--- config.mk ---
export PLATFORM = asap7
export DESIGN_NAME = arbitro_escritura_br
export DESIGN_NICKNAME = d
export VERILOG_FILES = /design/src/rtl/arb_br_pkg.sv /design/src/rtl/arbitro_escritura_br_rr_prioridad.sv /design/src/rtl/arbitro_escritura_br.sv
export SDC_FILE = /design/constraint.sdc
export NUM_CORES = 1
export LEC_CHECK = 0
export ABC_AREA = 1
export ABC_CLOCK_PERIOD_IN_PS = 330
export BUFFER_PORTS_ARGS = -buffer_cell BUFx2_ASAP7_75t_R
export CAP_MARGIN = 0
export CORE_MARGIN = 2.5
export CORE_UTILIZATION = 35
export CORNER = BC
export DETAILED_ROUTE_END_ITERATION = 6
export PLACE_DENSITY_LB_ADDON = 0.05
export SKIP_LAST_GASP = 1
export SYNTH_ARGS = -nofsm -noshare
export SYNTH_HDL_FRONTEND = slang
export SYNTH_SLANG_ARGS = --single-unit
--- constraint.sdc ---
# times in ps, capacitances in fF
create_clock -name clk -period 330 [get_ports clk]
set_input_delay 99 -clock clk [delete_from_list [all_inputs] [get_ports clk]]
set_output_delay 99 -clock clk [all_outputs]
set_load 2 [all_outputs]
--- src/rtl/arb_br_pkg.sv ---
// rtl/arb_br_pkg.sv - shared types and constants for the register-bank write arbiter
//
// Purpose : state encoding, reserved register address and default widths used by
//           arbitro_escritura_br and its rotating priority encoder.
// Ports   : none (package).
package arb_br_pkg;

    // Default register address / data widths of the bank.
    localparam int AW_DEF = 5;
    localparam int DW_DEF = 32;

    // Register 0 is hard-wired to zero; writes to it are accepted and dropped.
    localparam logic [4:0] REG_ZERO = 5'd0;

    // Arbiter states: ARB picks round-robin, LOCK keeps the port for one owner.
    typedef enum logic [0:0] {
        ARB  = 1'b0,
        LOCK = 1'b1
    } arb_state_e;

    // Next round-robin pointer: one past the winner, wrapping at nreq.
    function automatic int next_ptr(input int winner, input int nreq);
        return (winner >= nreq - 1) ? 0 : winner + 1;
    endfunction

endpackage

--- src/rtl/arbitro_escritura_br_rr_prioridad.sv ---
// rtl/arbitro_escritura_br_rr_prioridad.sv - combinational rotating priority encoder
//
// Purpose : finds the first asserted request searching upward from rr_ptr,
//           wrapping from NREQ-1 to 0.
// Ports   : req    in  NREQ          request vector
//           rr_ptr in  clog2(NREQ)   highest-priority index this cycle (< NREQ)
//           gnt    out NREQ          one-hot grant, all zero when req is zero
//           idx    out clog2(NREQ)   index of the granted bit (0 when none)
module rr_prioridad #(
    parameter int NREQ = 3
) (
    input  logic [NREQ-1:0]         req,
    input  logic [$clog2(NREQ)-1:0] rr_ptr,
    output logic [NREQ-1:0]         gnt,
    output logic [$clog2(NREQ)-1:0] idx
);

    localparam int IW = $clog2(NREQ);

    int pos;

    // Walk the rotated order from the lowest priority to the highest so the
    // last hit (smallest offset from rr_ptr) is the one that survives.
    always_comb begin
        gnt = '0;
        idx = '0;
        pos = 0;
        for (int k = NREQ - 1; k >= 0; k--) begin
            pos = int'(rr_ptr) + k;
            if (pos >= NREQ) begin
                pos = pos - NREQ;
            end
            if (req[pos]) begin
                gnt      = '0;
                gnt[pos] = 1'b1;
                idx      = IW'(pos);
            end
        end
    end

endmodule

--- src/rtl/arbitro_escritura_br.sv ---
// rtl/arbitro_escritura_br.sv - round-robin arbiter for the register-bank write port
//
// Purpose : shares the single Write/WA/WD port among NREQ writeback sources with
//           valid/ready handshakes, round-robin fairness and lockable bursts.
//           Optional build macro: ARB_GRANT_CNT_EN adds the grant_cnt output.
// Ports   : clk        in  1            clock, rising edge
//           rst        in  1            synchronous active-high reset
//           stall      in  1            blocks new grants while high
//           req_valid  in  NREQ         per-requester write request
//           req_lock   in  NREQ         keep the grant for the next cycle
//           req_wa     in  NREQ*AW      packed addresses, requester i at [i*AW +: AW]
//           req_wd     in  NREQ*DW      packed data, requester i at [i*DW +: DW]
//           req_ready  out NREQ         one-hot combinational grant
//           Write      out 1            registered bank write enable
//           WA         out AW           registered bank write address
//           WD         out DW           registered bank write data
//           grant_cnt  out 16           handshake counter (ARB_GRANT_CNT_EN only)
//           grant_id   out clog2(NREQ)  requester owning the registered write
module arbitro_escritura_br
    import arb_br_pkg::*;
#(
    parameter int NREQ = 3,
    parameter int AW   = AW_DEF,
    parameter int DW   = DW_DEF
) (
    input  logic                    clk,
    input  logic                    rst,
    input  logic                    stall,
    input  logic [NREQ-1:0]         req_valid,
    input  logic [NREQ-1:0]         req_lock,
    input  logic [NREQ*AW-1:0]      req_wa,
    input  logic [NREQ*DW-1:0]      req_wd,
    output logic [NREQ-1:0]         req_ready,
    output logic                    Write,
    output logic [AW-1:0]           WA,
    output logic [DW-1:0]           WD,
`ifdef ARB_GRANT_CNT_EN
    output logic [15:0]             grant_cnt,
`endif
    output logic [$clog2(NREQ)-1:0] grant_id
);

    localparam int IW = $clog2(NREQ);

    localparam logic [0:0] ST_ARB  = ARB;
    localparam logic [0:0] ST_LOCK = LOCK;

    logic [0:0]      state;
    logic [IW-1:0]   rr_ptr;
    logic [IW-1:0]   lock_id;

    logic [NREQ-1:0] arb_gnt;
    logic [IW-1:0]   arb_idx;
    logic [NREQ-1:0] ready;
    logic [IW-1:0]   win_idx;
    logic            handshake;
    logic [AW-1:0]   wa_sel;
    logic [DW-1:0]   wd_sel;
    logic [IW-1:0]   rr_next;

    rr_prioridad #(
        .NREQ (NREQ)
    ) u_rr_prioridad (
        .req    (req_valid),
        .rr_ptr (rr_ptr),
        .gnt    (arb_gnt),
        .idx    (arb_idx)
    );

    // Grant is combinational so a source sees ready in the same cycle it asks.
    // Reset and stall both suppress it; in LOCK only the owner may be granted.
    always_comb begin
        ready = '0;
        if (!rst && !stall) begin
            if (state == ST_ARB) begin
                ready = arb_gnt;
            end else if (req_valid[lock_id]) begin
                ready[lock_id] = 1'b1;
            end
        end
    end

    assign req_ready = ready;
    assign handshake = |(req_valid & ready);
    assign win_idx   = (state == ST_LOCK) ? lock_id : arb_idx;
    assign wa_sel    = req_wa[int'(win_idx) * AW +: AW];
    assign wd_sel    = req_wd[int'(win_idx) * DW +: DW];
    assign rr_next   = IW'(next_ptr(int'(win_idx), NREQ));

    // Arbitration state: pointer rotation and lock ownership.
    always_ff @(posedge clk) begin
        if (rst) begin
            state   <= ST_ARB;
            rr_ptr  <= '0;
            lock_id <= '0;
        end else begin
            if (handshake) begin
                rr_ptr <= rr_next;
            end
            case (state)
                ST_ARB: begin
                    if (handshake && req_lock[win_idx]) begin
                        state   <= ST_LOCK;
                        lock_id <= win_idx;
                    end
                end
                default: begin
                    // A stall freezes the burst; otherwise the owner either
                    // finishes (lock dropped) or abandons it (valid dropped).
                    if (!stall) begin
                        if (!req_valid[lock_id]) begin
                            state <= ST_ARB;
                        end else if (!req_lock[lock_id]) begin
                            state <= ST_ARB;
                        end
                    end
                end
            endcase
        end
    end

    // Registered bank port. Address/data/id hold between handshakes; only the
    // enable pulses. A register-0 target still latches WA/WD but never writes.
    always_ff @(posedge clk) begin
        if (rst) begin
            Write    <= 1'b0;
            WA       <= '0;
            WD       <= '0;
            grant_id <= '0;
        end else if (handshake) begin
            Write    <= (wa_sel != AW'(REG_ZERO));
            WA       <= wa_sel;
            WD       <= wd_sel;
            grant_id <= win_idx;
        end else begin
            Write    <= 1'b0;
        end
    end

`ifdef ARB_GRANT_CNT_EN
    // Counts every accepted transfer, dropped register-0 writes included.
    always_ff @(posedge clk) begin
        if (rst) begin
            grant_cnt <= '0;
        end else if (handshake) begin
            grant_cnt <= grant_cnt + 16'd1;
        end
    end
`endif

endmodule

[After elaboration in Yosys (flattened, before gate mapping)]
Cells that the tools add are included.
Storage, ports and cells
  output and inout port bits: 43
  register bits after elaboration: 45
Operators by class
  reductions and logical operators: 12
  bitwise operators: 3
  $mul: 1
  magnitude comparators: 13
  shifts and indexed selects: 2
  add/subtract/negate cells: 6
  mux-type cells: 42
Operators with widths (number)
  >= comparator 32 x 1 -> 1 bit (second input constant): 3
  less-than comparator 32 x 4 -> 1 bit (second input constant): 3
  2-to-1 mux 32 bit: 3
  variable part select 96 x 8 -> 32 bit: 1
  >= comparator 32 x 3 -> 1 bit (second input constant): 2
  subtractor 32 x 3 -> 32 bit (second input constant): 2
  2-to-1 mux 1 bit: 18
  2-to-1 mux 3 bit: 6
  variable part select 15 x 6 -> 5 bit: 1
  binary-select mux 1 bit (select 2 bit): 6
  2-to-1 mux 2 bit: 5
  demux 1 bit (select 2 bit): 4
  logical AND 1 bit: 6
  less-than comparator 2 x 3 -> 1 bit (second input constant): 2
  multiplier 2 x 3 -> 5 bit (second input constant): 1
  nonzero test 5 bit: 1
  >= comparator 2 bit (second input constant): 2
  adder 2 x 1 -> 3 bit (second input constant): 1
  adder 2 x 2 -> 3 bit (second input constant): 1
  AND 3 bit: 1
  OR reduction 3 bit: 1
  subtractor 2 x 2 -> 3 bit (second input constant): 1
  adder 2 x 1 -> 2 bit (second input constant): 1
  >= comparator 2 x 1 -> 1 bit (second input constant): 1
  4 further kinds: 6

[Logic depth before layout (Yosys ltp)]
Gate-level depths: netlist (run 1).
  depth in word-level cells: 17
  depth in mapped cells: 14
  depth with buffers taken out: 13

[By module]
Synthesis (run 1) repeated with hierarchy kept, for this count alone.
Unflattened totals
  cell total of the unflattened synthesis: 457
  area total of the unflattened synthesis: 52.298 µm²
Modules (own cells, without submodules)
  arbitro_escritura_br: cells each 428, seq. area each 13.122 µm², area each 49.368 µm², instances 1
  rr_prioridad: cells each 29, seq. area each 0.000 µm², area each 2.931 µm², instances 1

[Worst setup path after synthesis (run 1)]
No wires, ideal clock.
  kind: in2out
  start point: input port req_valid[0]
  end point: output port req_ready[2]
  path slack: 26.7 ps
  arrival: 204.3 ps
  stages: 8
  data required time: 231.0 ps
  buffers on the path: 1
  cell sequence: BUFx2 NAND3x1 NAND2x1 NOR2x1 AOI21x1 OAI21x1 NAND2x1 AOI21x1
Between the ends
  longest elaborated chain between the ends: 8
  elaborated cells between the ends (all ways): 17
  classes of those cells: 17 x mux
Ends and longest elaborated chain
  start: declaration: line arbitro_escritura_br.sv:29  | input logic [NREQ-1:0] req_valid,
  binary-select mux 1 bit (select 2 bit): line arbitro_escritura_br_rr_prioridad.sv:33  | if (req[pos]) begin
  2-to-1 mux 1 bit (implied by the code) (2 in series): line arbitro_escritura_br_rr_prioridad.sv:33
  2-to-1 mux 3 bit (3 in series): line arbitro_escritura_br_rr_prioridad.sv:33
  2-to-1 mux 3 bit *: line arbitro_escritura_br.sv:75  | if (state == ST_ARB) begin
  2-to-1 mux 3 bit *: line arbitro_escritura_br.sv:74  | if (!rst && !stall) begin
  end: declaration: line arbitro_escritura_br.sv:33  | output logic [NREQ-1:0] req_ready,
Every way passes the cells marked *; elsewhere a longest branch is shown, timed or not. The select of a mux whose other input is x is not followed.

[Worst setup path after layout (run 1)]
  start point: register rr_ptr[1]
  end point: output port req_ready[1]
Between the ends
  longest elaborated chain between the ends: 12
  elaborated cells between the ends (all ways): 40
  classes of those cells: 5 x add/sub; 9 x order compare; 23 x mux; 3 x reduce/logical
Ends and longest elaborated chain
  start: declaration: line arbitro_escritura_br.sv:49  | logic [IW-1:0] rr_ptr;
  start signal: assignment: line arbitro_escritura_br.sv:98  | rr_ptr <= rr_next;
  adder 2 x 2 -> 3 bit: line arbitro_escritura_br_rr_prioridad.sv:29  | pos = int'(rr_ptr) + k;
  subtractor 32 x 3 -> 32 bit or >= comparator 32 x 3 -> 1 bit (tied branches): line arbitro_escritura_br_rr_prioridad.sv:31, arbitro_escritura_br_rr_prioridad.sv:30
  2-to-1 mux 32 bit: line arbitro_escritura_br_rr_prioridad.sv:30  | if (pos >= NREQ) begin
  >= comparator 32 x 1 -> 1 bit (implied by the code) or less-than comparator 32 x 4 -> 1 bit (tied branches): line arbitro_escritura_br_rr_prioridad.sv:35  | gnt[pos] = 1'b1;
  logical AND 1 bit (implied by the code): line arbitro_escritura_br_rr_prioridad.sv:35
  2-to-1 mux 1 bit (implied by the code): line arbitro_escritura_br_rr_prioridad.sv:35
  demux 1 bit (select 2 bit): line arbitro_escritura_br_rr_prioridad.sv:35
  2-to-1 mux 3 bit (2 in series): line arbitro_escritura_br_rr_prioridad.sv:33
  2-to-1 mux 3 bit *: line arbitro_escritura_br_rr_prioridad.sv:33
  2-to-1 mux 3 bit *: line arbitro_escritura_br.sv:75
  2-to-1 mux 3 bit *: line arbitro_escritura_br.sv:74
Marks and branches as above.

==> results of run 1 <==
[state kept, by name (all words and copies together) (netlist names)]
signal,count
lock_id,2
Write,1
WA,5
grant_id,2
state,1
rr_ptr,2
WD,32
[cells by family (layout without fill, tap and decap cells)]
group	Yosys count	after routing
AO/OA/AOI/OAI	169	169
XOR/XNOR	1	1
buffers and inverters	121	282
flip-flops	45	45
AND/OR/NAND/NOR	129	129
[through the flow]
step	area (sq um)	util	TNS, ps	setup WS, ps
2_1_floorplan	52.5	-	0	26.7
4_1_cts	66.7	0.460	0	0.103
3_5_place_dp	65.9	0.454	0	9.75
6_report	67.1	0.463	0	10.7
3_3_place_gp	65.9	0.454	0	10.4
5_1_grt	67.1	0.463	-0.677	-0.677
[per-layer routing]
metal | wire [um] | track usage
M4 | 214 | 0.0483
M6 | 0 | 0
M5 | 163 | 0.0393
M7 | 0 | 0
M3 | 624 | 0.109
M2 | 501 | 0.107
[critical path, cell delays in order (launching register included)]
cell and delay [ps]:
DFFHQNx2 47, BUFx6f 17, AND2x2 18, OAI21x1 18, AO31x2 20, AO21x1 18, NAND2x1 7, INVx1 10
BUFx2 17
[synth_stat cells, drive strengths merged]
master	number
AND2	31
AND3	12
AND4	2
AO21	28
AO31	2
AOI21	80
AOI211	5
BUF	32
DFFHQN	45
INV	89
NAND2	47
NAND3	7
NOR2	28
NOR3	1
OA21	6
OA211	1
OA22	21
OAI21	25
OAI22	1
OR3	1
XOR2	1
[final timing paths]
kind              from      endpoint  slack [ps]  cells past startpoint
min reg2reg      WA[2]         WA[2]          40                      1
max          rr_ptr[1]  req_ready[1]          11                      8
max reg2reg  rr_ptr[1]        WD[25]          57                     14
min              WA[2]         WA[2]          40                      1
[report_power, final]
group          internal (mW)  total, mW  switching, mW  leakage [nW]
clock                 0.0492      0.120         0.0708         0.560
combinational          0.155      0.347          0.193          31.6
sequential             0.242      0.254         0.0120          7.42
[what timing repair did]
item | 4_1_cts | 5_1_grt
gates resized for setup | 3 | 1
endpoints found under the setup margin | 3 | 3
setup buffers | 0 | 4
pin swaps | 0 | 1
[layout make-up]
cell class	count	area share
clock inverter	1	0.00109
sequential	45	0.196
tap	88	0.0382
clock buffer	7	0.0104
timing repair buffer	185	0.214
inverter	89	0.0593
multi-input combinational	299	0.481
==> key figures, run 1 <==
Clock network
  – CTS root buf: BUFx4
  – Clock Pin Slew Worst Setup and Hold Paths: 19 ps
  – Total CTS buffers: 5
  – CTS Buffer Depth: 2
  – Clock sinks: 45
  – H-tree Lvls: 2
  – Worst-Skew Late Latency: 44 ps
  – CTS tree: done
  – Cts hold-fix bufs: 0

Logic synthesis
  – Post-synthesis simple-gate area fraction: 0.231
  – Yosys cell types: 28
  – Gate count after technology mapping: 465
  – Post-synth top area cell: DFFHQNx1
  – Register area share after synthesis: 0.250
  – Post-synthesis xor/xnor area fraction: 0.00306
  – Yosys warns: 1
  – Mean Syn Cell Area: ~0.11 sq um
  – Post-synth net total: just under 600
  – Synthesis-stage register bit count: 45
  – Post-synth top area share: 0.250
  – Main area contributors after synthesis: DFFHQNx1 25%, AOI21x1 18%, NAND2x1 7.7%
  – Adder and majority gate portion of the synthesized area: 0
  – Compound-Gate Fraction of Synth Area: 0.381
  – Largest family of logic cells by synthesized area: compound AO/OA/AOI/OAI gates
  – Synthesized area: around 52 sq um

Power
  – Power consumption: approximately 0.72 mW
  – PD cells: around 11000 nW/um^2
  – Pleak: 39.6 nW
  – Maximum vdd drop: approximately 0.0029 V

Setup path
  – Worst Path Max Fanout: 5
  – Worst setup EP type: primary output
  – Critical path class: register to primary output
  – Worst setup SP type: register
  – WP data arrival: about 220 ps
  – CP required: 231 ps

Cells and area
  – Most common cell after layout, fill and taps aside: BUFx2
  – Filler cells: slightly above 800
  – Multi-input logic area: ~32 sq um
  – Antenna cells: 0
  – Sequential Area: 13.2 sq um
  – Share of cells above drive strength 1: 0.427
  – Nets: approximately 750
  – Most frequent cells in the layout: 163 x BUFx2, 84 x INVx1, 80 x AOI21x1
  – Final non-filler cell total: 714
  – Synthesis-to-layout area growth: 28.0%

Global route
  – Vias in the first global route: approximately 4400
  – Gr usage total: 0.0611
  – Largest net degree at the start of global routing: 41
  – Global-route wire length before repair: 2.30 mm
  – Grt total ovfl: 0

STA
  – Max_slew headroom: 0.572
  – Fin crit period: around 320 ps
  – Fmax: roughly 3.1 GHz
  – Slew @ Worst Pin: approximately 140 ps
  – Final Cycle Share: 0.968
  – Setup violators final: 0
  – Skew final: about 2.3 ps
  – WHS: between 40 and 50 ps
  – Final Max Tran Viols: 0
  – Fin. Hold Viols: 0

Placement
  – Detail Placement HPWL: 1.25 mm
  – RD Place Congestion: 0.552
  – IO buf count: between 150 and 200
  – Placed cells: approximately 700

Route
  – WL per Instance: 2.11 um
  – Routed Antenna Nets: 0
  – DRC Markers: 0
  – Initial drt markers: 85
  – Vias after detailed routing: 4270
  – TritonRoute pass-1 iters: 3
  – Total wire length: approximately 1.5 mm
  – Vias/cell: approximately 6

Floorplanning
  – Core Rows: 44
  – Core Region: about 140 sq um
  – DIE AREA: roughly 300 sq um
  – Die W: around 17 um
  – # IOs: between 150 and 200
  – Starting density of the core: 0.362
  – Die Height: 17.2 um

Worst hold path
  – HP Class: register to register

Flow run
  – Max Cap Viol: 0

Run status
  – Status: completed
Power figures use the tool's default switching activity.
==> run 2, diff against run 1 <==
- SETUP_SLACK_MARGIN: default -> 50.0
==> run 2 against run 1 <==
Effect of this change:
- power rose by 5.6%
- maximum frequency rose by 2.2%
- sequential power is essentially flat
- die area stayed put
- via count is 4.8% higher
- clock power hardly changed
- critical endpoint is now req_ready[2]
- flip-flop and latch count unchanged
- final cell count is 2.8% higher
- critical path type unchanged
- combinational power rose by 11%
- largest cell class unchanged
==> key figures, run 2 (same netlist as run 1, synthesis figures left out) <==
Setup path
  – CP required: 231 ps (about the same)
  – R2R cell count: 16 (+2)
  – Delay of the slowest cell on the worst path: 52 ps (+4 ps)
  – Worst setup SP type: register
  – R2r startpoint: rr_ptr[0]
  – Critical path class: register to primary output
  – Critical Path Slowest Stage Cell: DFFHQNx2
  – Flop2flop setup slack: 50 ps (-7 ps)
  – FF-to-FF End: WD[23]
  – Cell breakdown of the critical path: BUFx6f -> BUFx6f -> NAND3x2 -> NAND2x1 -> NOR2x1 -> AOI21x1 -> OAI21x1 -> NAND2x1 -> AOI21x1 -> BUFx3
  – WP data arrival: 213 ps (-7 ps)
  – Worst setup EP type: primary output
  – Worst Path Max Fanout: 4 (-1)

STA
  – Max_slew headroom: 0.572 (+0.000957)
  – Final Max Tran Viols: 0 (unchanged)
  – Fmax: 3.20 GHz (+2.2%)
  – WHS: 40.4 ps (+0.0163 ps)
  – Setup tns final: 0 ps (unchanged)
  – Fin crit period: 312 ps (-7.01 ps)
  – Setup violators final: 0 (unchanged)
  – Skew final: 1.93 ps (-0.338 ps)
  – Fin. Hold Viols: 0 (unchanged)
  – RSZ-0062 raised after global routing: true
  – Final Cycle Share: 0.946 (-0.0212)
  – Slew @ Worst Pin: 137 ps (-0.306 ps)

Clock network
  – CTS tree: done
  – CTS Buffer Depth: 2 (unchanged)
  – H-tree Lvls: 2 (unchanged)
  – Worst-Skew Late Latency: 43 ps (about the same)
  – Clock Pin Slew Worst Setup and Hold Paths: 18 ps (about the same)
  – CTS root buf: BUFx4
  – Total CTS buffers: 5 (unchanged)
  – Clock sinks: 45 (unchanged)

Cells and area
  – Filler cells: 863 (+5.9%)
  – Biggest regs: WD: 32 flops, WA: 5 flops
  – Most common cell after layout, fill and taps aside: BUFx2
  – Antenna cells: 0 (unchanged)
  – Nets: 767 (+3.0%)
  – Most frequent cells in the layout: 159 x BUFx2, 81 x INVx1, 80 x AOI21x1
  – Final non-filler cell total: 734 (+2.8%)
  – Share of cells above drive strength 1: 0.460 (+0.0332)
  – Synthesis-to-layout area growth: 34.9%
  – Biggest register: WD
  – Sequential Area: 13.1 sq um (-0.11%)
  – Max reg flops: 32 (unchanged)
  – Multi-input logic area: 32.9 sq um (+1.9%)

Global route
  – Largest net degree at the start of global routing: 41 (unchanged)
  – Global-route wire length before repair: 2.33 mm (+1.4%)
  – Grt total ovfl: 0 (unchanged)
  – Vias in the first global route: 4375 (+0.55%)
  – Gr usage total: 0.0619 (+0.000840)

Flow run
  – Max Cap Viol: 0 (unchanged)

Route
  – WL M4: 150 um (-30%)
  – Vias after detailed routing: 4477 (+4.8%)
  – WL per Instance: 2.12 um (+0.77%)
  – Total wire length: 1.56 mm (+3.6%)
  – Vias/cell: 6.10 (+2.0%)
  – TritonRoute pass-1 iters: 3 (unchanged)
  – M3 WL post-DR: 654 um (+4.8%)
  – DRC Markers: 0 (unchanged)
  – Routed Antenna Nets: 0 (unchanged)
  – Initial drt markers: 30 (-65%)
  – M2 wire length: 594 um (+19%)

Floorplanning
  – Core Rows: 44 (unchanged)
  – Die Height: 17.2 um (unchanged)
  – Core Region: 145 sq um (unchanged)
  – DIE AREA: 297 sq um (unchanged)
  – Starting density of the core: 0.362 (unchanged)
  – # IOs: 163 (unchanged)
  – Die W: 17.2 um (unchanged)

Worst hold path
  – HP Class: register to register
  – Worst hold path cell count: 1 (unchanged)
  – Worst Hold Launch: WA[0]
  – Hold path endpoint: WA[0]

Power
  – Flop pwr share: 0.334 (-0.018)
  – Int Power: 0.479 mW (+7.4%)
  – Clock power share: 0.161 (-0.005)
  – Maximum vdd drop: 0.00252 V (-13%)
  – Net switching power: 0.282 mW (+2.6%)
  – Logic gate share of total power: 0.505 (+0.024)
  – Sw Share: 0.371 (-0.0109)
  – Pleak: 43.7 nW (+10%)
  – PD cells: 10800 nW/um^2 (+0.20%)

Placement
  – Placed cells: 703 (+0.14%)
  – RD Place Congestion: 0.518 (-6.1%)
  – IO buf count: 162 (unchanged)
  – Detail Placement HPWL: 1.27 mm (+1.4%)

Run status
  – Status: completed
run 2: changes by cell type in the layout (fill, tap and decap cells not counted), moves of 4 or more:
| cell | delta |
|---|---|
| NOR2x2 | +6 |
| BUFx3 | +12 |
| BUFx6f | +7 |
| BUFx2 | -4 |
| NOR2x1 | -6 |
run 2: area by class of cell:
class | count | share of cell area
multi-input cells | 299 | 0.466
repair buffers | 207 | 0.245
flip-flops and latches | 45 | 0.186
inverters | 89 | 0.0571
well taps | 88 | 0.0363
clock buffers | 6 | 0.0105
run 2: power groups by stage:
stage | Sequential, mW | Combinational (mW) | Clock, mW
after floorplan | 0.261 | 0.280 | 0
after global placement | 0.262 | 0.356 | 0
after detailed placement | 0.262 | 0.357 | 0
after CTS | 0.254 | 0.367 | 0.127
after global routing | 0.255 | 0.405 | 0.134
final | 0.254 | 0.385 | 0.123
run 2: metal layers:
metal,part of all wire,global-route usage,vias to the layer above
M7,0,0,-
M6,0,0,0
M5,0.10,0.0402,0
M4,0.096,0.0328,113
M3,0.42,0.108,229
M2,0.38,0.124,2278
M1,-,-,1857
run 2: stage by stage:
step           utilization  setup WS (ps)  area [sq um]  power [mW]
3_3_place_gp         0.458           7.15          66.4       0.618
2_1_floorplan            -           42.8          53.4       0.541
5_1_grt              0.488           8.96          70.7       0.794
6_report             0.488           17.7          70.7       0.762
4_1_cts              0.473           16.2          68.6       0.748
3_5_place_dp         0.458           5.91          66.4       0.620
run 2: repair_timing:
action | 4_1_cts | 5_1_grt
gates resized for setup | 11 | 17
setup buffers | 11 | 12
setup endpoints to repair | 24 | 40
pin swaps | 10 | 3
hold buffers | 0 | 0
gates cloned | 0 | 2
run 2: worst max-delay path, delay by kind of cell, from the launching register on:
kind | cells | cell delay (ps)
buffers and inverters | 3 | 46
AND/OR/NAND/NOR | 4 | 39
AO/OA/AOI/OAI | 3 | 31
flip-flops | 1 | 52
run 2: worst max path at each step:
stage	slack, ps	endpoint	startpoint
detailed placement	6	req_ready[1]	req_valid[1]
CTS	16	req_ready[2]	rr_ptr[0]
global placement	7	req_ready[1]	req_valid[1]
floorplan	43	req_ready[2]	req_valid[0]
finish	18	req_ready[2]	rr_ptr[0]
global route	9	req_ready[2]	rr_ptr[0]
